[config.mk]
export PLATFORM = asap7
export DESIGN_NAME = control_unit
export DESIGN_NICKNAME = d
export VERILOG_FILES = /design/src/rtl/control_unit.sv
export SDC_FILE = /design/constraint.sdc
export NUM_CORES = 1
export LEC_CHECK = 0
export ABC_AREA = 1
export BUFFER_PORTS_ARGS = -buffer_cell BUFx2_ASAP7_75t_R
export CORE_AREA = 1 1 5.1 5.3
export CORNER = WC
export CTS_BUF_LIST = BUFx8_ASAP7_75t_R BUFx16f_ASAP7_75t_R
export CTS_CLUSTER_SIZE = 12
export DETAILED_ROUTE_END_ITERATION = 7
export DIE_AREA = 0 0 6.1 6.3
export HOLD_SLACK_MARGIN = 5.0
export PLACE_DENSITY = 0.69
export SETUP_SLACK_MARGIN = 10.0
export SLEW_MARGIN = 20
export SYNTH_ARGS = -nofsm -noshare
export SYNTH_HDL_FRONTEND = slang
export SYNTH_SLANG_ARGS = --single-unit
[constraint.sdc]
# times in ps, capacitances in fF
create_clock -name clk -period 400 [get_ports clk]
set_input_delay 80 -clock clk [delete_from_list [all_inputs] [get_ports clk]]
set_output_delay 80 -clock clk [all_outputs]
set_load 2 [all_outputs]
[src/rtl/control_unit.sv]
// Multi-cycle control FSM for the K&S processor: sequences fetch, decode and
// execute phases and drives Moore data-path strobes from the current state.
package k_and_s_pkg;
  typedef enum logic [3:0] {
    I_NOP    = 4'd0,
    I_LOAD   = 4'd1,
    I_STORE  = 4'd2,
    I_MOVE   = 4'd3,
    I_ADD    = 4'd4,
    I_SUB    = 4'd5,
    I_AND    = 4'd6,
    I_OR     = 4'd7,
    I_BRANCH = 4'd8,
    I_BZERO  = 4'd9,
    I_BNZERO = 4'd10,
    I_BNEG   = 4'd11,
    I_BNNEG  = 4'd12,
    I_BOV    = 4'd13,
    I_BNOV   = 4'd14,
    I_HALT   = 4'd15
  } decoded_instruction_type;
endpackage

module control_unit
  import k_and_s_pkg::*;
(
  input  logic                    clk,
  input  logic                    rst_n,
  input  decoded_instruction_type decoded_instruction,
  input  logic                    zero_op,
  input  logic                    neg_op,
  input  logic                    unsigned_overflow,
  input  logic                    signed_overflow,
  output logic                    branch,
  output logic                    pc_enable,
  output logic                    ir_enable,
  output logic                    addr_sel,
  output logic                    c_sel,
  output logic [1:0]              operation,
  output logic                    write_reg_enable,
  output logic                    flags_reg_enable,
  output logic                    ram_write_enable,
  output logic                    halt
);

  typedef enum logic [3:0] {
    S_FETCH, S_DECODE, S_LOAD_RD, S_LOAD_WR, S_STORE,
    S_ALU, S_MOVE, S_BRANCH, S_HALT
  } state_t;

  state_t state_q, state_d;

  // Unsigned overflow is latched by the data path but never steers branching.
  logic unused_uov;
  assign unused_uov = unsigned_overflow;

  always_comb begin
    state_d = S_FETCH;
    case (state_q)
      S_FETCH:   state_d = S_DECODE;
      S_DECODE: begin
        case (decoded_instruction)
          I_LOAD:                       state_d = S_LOAD_RD;
          I_STORE:                      state_d = S_STORE;
          I_MOVE:                       state_d = S_MOVE;
          I_ADD, I_SUB, I_AND, I_OR:    state_d = S_ALU;
          I_HALT:                       state_d = S_HALT;
          I_BRANCH:                     state_d = S_BRANCH;
          I_BZERO:  if (zero_op)          state_d = S_BRANCH;
          I_BNZERO: if (!zero_op)         state_d = S_BRANCH;
          I_BNEG:   if (neg_op)           state_d = S_BRANCH;
          I_BNNEG:  if (!neg_op)          state_d = S_BRANCH;
          I_BOV:    if (signed_overflow)  state_d = S_BRANCH;
          I_BNOV:   if (!signed_overflow) state_d = S_BRANCH;
          default:                      state_d = S_FETCH;
        endcase
      end
      S_LOAD_RD: state_d = S_LOAD_WR;
      S_HALT:    state_d = S_HALT;
      default:   state_d = S_FETCH;
    endcase
  end

  always_ff @(posedge clk) begin
    if (rst_n) state_q <= S_FETCH;
    else       state_q <= state_d;
  end

  always_comb begin
    branch           = 1'b0;
    pc_enable        = 1'b0;
    ir_enable        = 1'b0;
    addr_sel         = 1'b1;
    c_sel            = 1'b0;
    operation        = 2'b00;
    write_reg_enable = 1'b0;
    flags_reg_enable = 1'b0;
    ram_write_enable = 1'b0;
    halt             = 1'b0;
    case (state_q)
      S_FETCH:   ir_enable = 1'b1;
      S_DECODE:  pc_enable = 1'b1;
      S_LOAD_RD: addr_sel  = 1'b0;
      S_LOAD_WR: begin
        addr_sel         = 1'b0;
        write_reg_enable = 1'b1;
      end
      S_STORE: begin
        addr_sel         = 1'b0;
        ram_write_enable = 1'b1;
      end
      S_ALU: begin
        c_sel            = 1'b1;
        write_reg_enable = 1'b1;
        flags_reg_enable = 1'b1;
        case (decoded_instruction)
          I_ADD:   operation = 2'b01;
          I_SUB:   operation = 2'b10;
          I_AND:   operation = 2'b11;
          default: operation = 2'b00;
        endcase
      end
      S_MOVE: begin
        c_sel            = 1'b1;
        write_reg_enable = 1'b1;
      end
      S_BRANCH: begin
        addr_sel  = 1'b0;
        branch    = 1'b1;
        pc_enable = 1'b1;
      end
      S_HALT:    halt = 1'b1;
      default:   ir_enable = 1'b1;
    endcase
  end

endmodule

==> flow_metrics.tcl, run 1 <==
set metrics [dict create \
    top_regs "state_q: 4 flops" \
    io_pins 21 \
    syn-cell-area_sq_um 6.62 \
    maxSlewHeadroom_pct 76.7 \
    fp.coreArea_sq_um 16.4 \
    regMostFlops "state_q" \
    synth_top_area_share_pct 17.6 \
    synth_top_area_cell "DFFHQNx1" \
    holdBufCountCts 0 \
    post-place-ws_ps 45.5 \
    grt_max_degree 7 \
    io_buffers 19 \
    r2r_end "state_q[2]" \
    cts.sinks 4 \
    crit_chain "NOR2x1, INVx1, AND3x1, AO21x1, BUFx3" \
    hold_depth 4 \
    critPathLaunchType "flop" \
    post_drt_via_cell_ratio 4.96 \
    syn_inst 66 \
    cp_max_fo 5 \
    ys_types 19 \
    globalplace.congestion 0.460 \
    setup_viol 0 \
    max-clock-path-buffers 2 \
    drc_errors 0 \
    die_width_um 6.10 \
    r2r_cells 8 \
    worstMarginPinSlew_ps 74.4 \
    irDropWorstVdd_mv 2.04 \
    crit_arrival_ps 319 \
    p_switching_mw 0.0193 \
    comb_power_share_pct 42.5 \
    synth_warnings 1 \
    intPower_mw 0.0438 \
    holdWs_ps 66.8 \
    antenna_cells 0 \
    die_y_um 6.30 \
    ys_seq_area_share_pct 17.6 \
    drv_cap 0 \
    p_seq_share_pct 20.0 \
    insertion_delay_ps 57 \
    drive_gt1_share_pct 41.5 \
    grt_pass1_wl_um 231 \
    r2r_start "state_q[1]" \
    drt_first_pass_iters 1 \
    p_per_area_nw_per_um2 6260 \
    finalClockSkew_ps 0.707 \
    largest_reg_flops 4 \
    r2r_setup_slack_ps 74 \
    crit_type "flop to primary output" \
    min_to "state_q[2]" \
    cp-end-kind "primary output" \
    track_usage_pct 4.58 \
    synth_area_per_cell_sq_um 0.100 \
    p_clk_share_pct 37.5 \
    dpl.hpwl_um 105 \
    ys_seq_elements 4 \
    cts_buffers 3 \
    dieArea_sq_um 38.4 \
    crit_slowest_cell "DFFHQNx1" \
    htree_num_levels 1 \
    outcome "finished, final reports clean" \
    synthToLayoutAreaGrowth_pct 52.6 \
    start_util_pct 40.4 \
    avgRoutedWirePerCell_um 0.992 \
    totalWireLength_um 123 \
    cts_tree "done" \
    layout.nets 106 \
    drt_iter0_drc 0 \
    cts.clk_slew.worst_paths_ps 13 \
    hold_class "input port to flop" \
    fin_crit_sh_pct 99.8 \
    rsz0062_at_grt "yes" \
    slowest_delay_ps 99 \
    fmax_ghz 2.51 \
    gr-total-overflow 0 \
    worst_slack_ps 0.943 \
    leakage_nw 137 \
    grt_pass1_vias 645 \
    hold_violations 0 \
    fin_crit_ps 399 \
    slew_violations 0 \
    num_rows 15 \
    clockRootBuffer "BUFx8" \
    vias 615 \
    hold_start "rst_n" \
    swShare_pct 30.5 \
    synth_fp_nets 76 \
    antenna_left 0 \
    synthTopCellsByArea "DFFHQNx1 18%, NAND2x1 15%, NOR2x1 15%" \
    crit_required_ps 320 \
]
cells by family (layout without fill, tap and decap cells):
logic type,after synthesis,after routing,synth area share [%]
compound gates,12,12,20.7
xor+xnor,1,1,2.42
flops,4,4,17.6
simple gates,34,34,48.7
buf+inv,15,43,10.6
metrics by stage:
stage | power, mW | area (sq um) | util [%] | TNS, ps | cells
after floorplan | 0.0309 | 6.62 | - | 0 | 66
after global placement | 0.0360 | 8.88 | 54.1 | 0 | 115
after detailed placement | 0.0362 | 8.88 | 54.1 | 0 | 115
after CTS | 0.0616 | 9.78 | 59.6 | 0 | 122
after global routing | 0.0659 | 10.1 | 61.6 | -29.8 | 124
final | 0.0633 | 10.1 | 61.6 | 0 | 124
synthesized netlist by cell type:
master    number
NOR2x1        11
BUFx2          1
DFFHQNx1       4
NOR2x2         1
AND2x4         2
AND4x1         1
AOI21x1        5
OA211x2        1
OAI21x1        5
OR2x2          1
NAND2x1       11
AND3x1         4
INVx1         13
OR3x1          1
INVx2          1
AO21x1         1
AND2x2         1
NAND2x2        1
XOR2x2         1
what timing repair did:
action                                  in CTS  in global routing
setup buffers                                4                  2
resized for setup                            5                  5
cloned                                       0                  0
hold endpoints to repair                     0                  0
pin swaps                                    3                  3
endpoints found under the setup margin       6                  8
cell type report:
| type | instances | area, sq um |
|---|---|---|
| multi-input combinational | 47 | 4.75 |
| sequential | 4 | 1.17 |
| fill | 103 | 6.30 |
| clock buffer | 3 | 0.525 |
| inverter | 14 | 0.642 |
| tap | 30 | 0.875 |
| timing repair buffer | 26 | 2.14 |
power by group through the flow:
| stage | clock network, mW | registers, mW | logic, mW |
|---|---|---|---|
| 4_1_cts | 0.0240 | 0.0127 | 0.0249 |
| 2_1_floorplan | 0 | 0.0130 | 0.0178 |
| 6_report | 0.0237 | 0.0127 | 0.0269 |
| 3_5_place_dp | 0 | 0.0131 | 0.0231 |
| 3_3_place_gp | 0 | 0.0131 | 0.0230 |
| 5_1_grt | 0.0248 | 0.0128 | 0.0283 |
worst max-delay path: cells and delay by family (launching register included):
| family | cells | cell delay (ps) |
|---|---|---|
| buf+inv | 2 | 49 |
| simple gates | 2 | 87 |
| compound gates | 1 | 26 |
| flops | 1 | 99 |
cells in the final DEF (no fill, tap or decap), types with 3 or more instances in the layout:
| cell | Yosys | final |
|---|---|---|
| NOR2x1 | 11 | 11 |
| BUFx2 | 1 | 17 |
| BUFx8 | 0 | 3 |
| NAND2x1 | 11 | 11 |
| AOI21x1 | 5 | 5 |
| BUFx3 | 0 | 7 |
| INVx1 | 13 | 12 |
| AND3x1 | 4 | 4 |
| DFFHQNx1 | 4 | 4 |
| OAI21x1 | 5 | 5 |
metal layers:
metal	up-vias	GRT usage [%]	wire, um
M7	-	0	0
M6	0	0	0
M5	0	3.37	9
M4	13	1.49	10
M3	24	9.03	61
M2	319	8.48	41
M1	259	-	-
how the worst max path moves through the flow:
stage	cells past startpoint	from	to
final	5	state_q[1]	write_reg_enable
after global routing	5	state_q[1]	write_reg_enable
after CTS	5	state_q[1]	operation[1]
after detailed placement	4	state_q[2]	addr_sel
after global placement	4	state_q[2]	addr_sel
after floorplan	5	state_q[3]	addr_sel
Note: power is estimated with default switching activity, not from simulation.
==> inputs of run 2 (changes only) <==
PLACE_DENSITY = 0.71   (was 0.69)
clock period = 350 ps   (was 400 ps; I/O delays follow)
==> flow_metrics.tcl, run 2 (synthesis results as in run 1) <==
set metrics [dict create \
    synthToLayoutAreaGrowth_pct 60.6 \
    final_cell_mix "15 x BUFx2, 11 x NOR2x1, 11 x NAND2x1" \
    irDropWorstVdd_mv 2.27 \
    top_regs "state_q: 4 flops" \
    antenna_left 0 \
    cts.sinks 4 \
    hold_class "input port to flop" \
    final_util_pct 64.8 \
    cp_max_fo 4 \
    cp.buffers_inverters 2 \
    num_rows 15 \
    crit_arrival_ps 315 \
    cp-end-kind "primary output" \
    vias 591 \
    leakage_nw 160 \
    slowest_delay_ps 86 \
    die_width_um 6.10 \
    cts_tree "done" \
    r2r_end "state_q[2]" \
    worstMarginPinSlew_ps 74.7 \
    drive_gt1_share_pct 45.4 \
    globalplace.congestion 0.458 \
    grt_pass1_vias 631 \
    finalClockSkew_ps 0.738 \
    violations "negative setup slack" \
    start_util_pct 40.4 \
    r2r_start "state_q[0]" \
    crit_chain "INVx1, NOR2x1, AND2x4, AND4x1, BUFx3" \
    r2r_setup_slack_ps 24 \
    rsz0062_at_grt "yes" \
    maxSlewHeadroom_pct 76.6 \
    drc_errors 0 \
    cts.clk_slew.worst_paths_ps 13 \
    grt_max_degree 7 \
    largest_reg_flops 4 \
    post_drt_via_cell_ratio 4.65 \
    insertion_delay_ps 57 \
    track_usage_pct 4.44 \
    wl_m4_um 13 \
    m3_length_um 56 \
    die_y_um 6.30 \
    layout_commonest_cell "BUFx2" \
    crit_cells 5 \
    slew_violations 0 \
    dieArea_sq_um 38.4 \
    htree_num_levels 1 \
    hold_depth 4 \
    dpl.hpwl_um 103 \
    drt_first_pass_iters 2 \
    crit_family "simple AND/OR/NAND/NOR gates" \
    setup.worst_path.start "state_q[3]" \
    regMostFlops "state_q" \
    avgRoutedWirePerCell_um 0.921 \
    cts_buffers 3 \
    fin_crit_ps 385 \
    outcome "finished, violations left" \
    drv_cap 0 \
    fin_crit_sh_pct 110 \
    io_buffers 19 \
    drt_iter0_drc 6 \
    p_per_area_nw_per_um2 6930 \
    holdBufCountCts 0 \
    drt-m2-wl_um 37 \
    setup.worst_path.end "operation[1]" \
    gr-total-overflow 0 \
    r2r_cells 7 \
    antenna_cells 0 \
    critPathLaunchType "flop" \
    setup_viol 10 \
    max-clock-path-buffers 2 \
    crit_slowest_cell "DFFHQNx1" \
    crit_type "flop to primary output" \
    layout.nets 109 \
    crit_required_ps 280 \
    worst_slack_ps -34.7 \
    io_pins 21 \
    grt_pass1_wl_um 217 \
    fp.coreArea_sq_um 16.4 \
    fmax_ghz 2.60 \
    totalWireLength_um 117 \
    hold_violations 0 \
    power_mw 0.0737 \
    clockRootBuffer "BUFx8" \
]
run 2: worst register-to-register path, stage by stage, from the launching register on:
cell      delay [ps]
DFFHQNx1          98
AND2x4            51
NAND2x2           23
NOR2x2            19
BUFx2             30
BUFx3             29
OAI21x1           42
AOI21x1           26
run 2: report_power, final:
| group | internal, mW | switching [mW] | leakage [nW] |
|---|---|---|---|
| combinational | 0.0156 | 0.0162 | 139 |
| sequential | 0.0129 | 0.00159 | 10.7 |
| clock | 0.0226 | 0.00467 | 9.90 |
run 2: how the worst min path moves through the flow:
stage,startpoint,to
floorplan,decoded_instruction[3],state_q[2]
global placement,rst_n,state_q[0]
detailed placement,rst_n,state_q[1]
CTS,rst_n,state_q[1]
global route,rst_n,state_q[0]
finish,rst_n,state_q[0]
run 2: per-stage QoR:
step	hold slack, ps	setup WS [ps]	cell area [sq um]	std cells	setup TNS, ps
floorplan	87.7	4.42	6.63	66	0
global placement	117	20.0	9.03	117	0
detailed placement	118	15.8	9.03	117	0
CTS	56.9	-36.7	10.5	125	-265
global route	58.7	-46.3	10.6	127	-361
finish	55.7	-34.7	10.6	127	-254
run 2: what timing repair did:
item	CTS	global route
setup endpoints to repair	11	11
gates cloned	0	0
setup buffers	5	2
pin swaps	4	2
gates resized for setup	22	1
run 2: final cells by class:
| cell class | count | area (sq um) |
|---|---|---|
| fill | 93 | 5.77 |
| multi-input combinational | 47 | 4.75 |
| timing repair buffer | 29 | 2.64 |
| sequential | 4 | 1.17 |
| tap | 30 | 0.875 |
| inverter | 14 | 0.671 |
| clock buffer | 3 | 0.525 |
run 2: routing by layer:
metal / global-route usage, % / vias to the layer above / share of wire [%]
M1: - / 265 / -
M7: 0 / - / 0
M4: 2.64 / 13 / 11
M3: 8.87 / 27 / 48
M6: 0 / 0 / 0
M2: 6.95 / 286 / 32
M5: 3.37 / 0 / 7.7
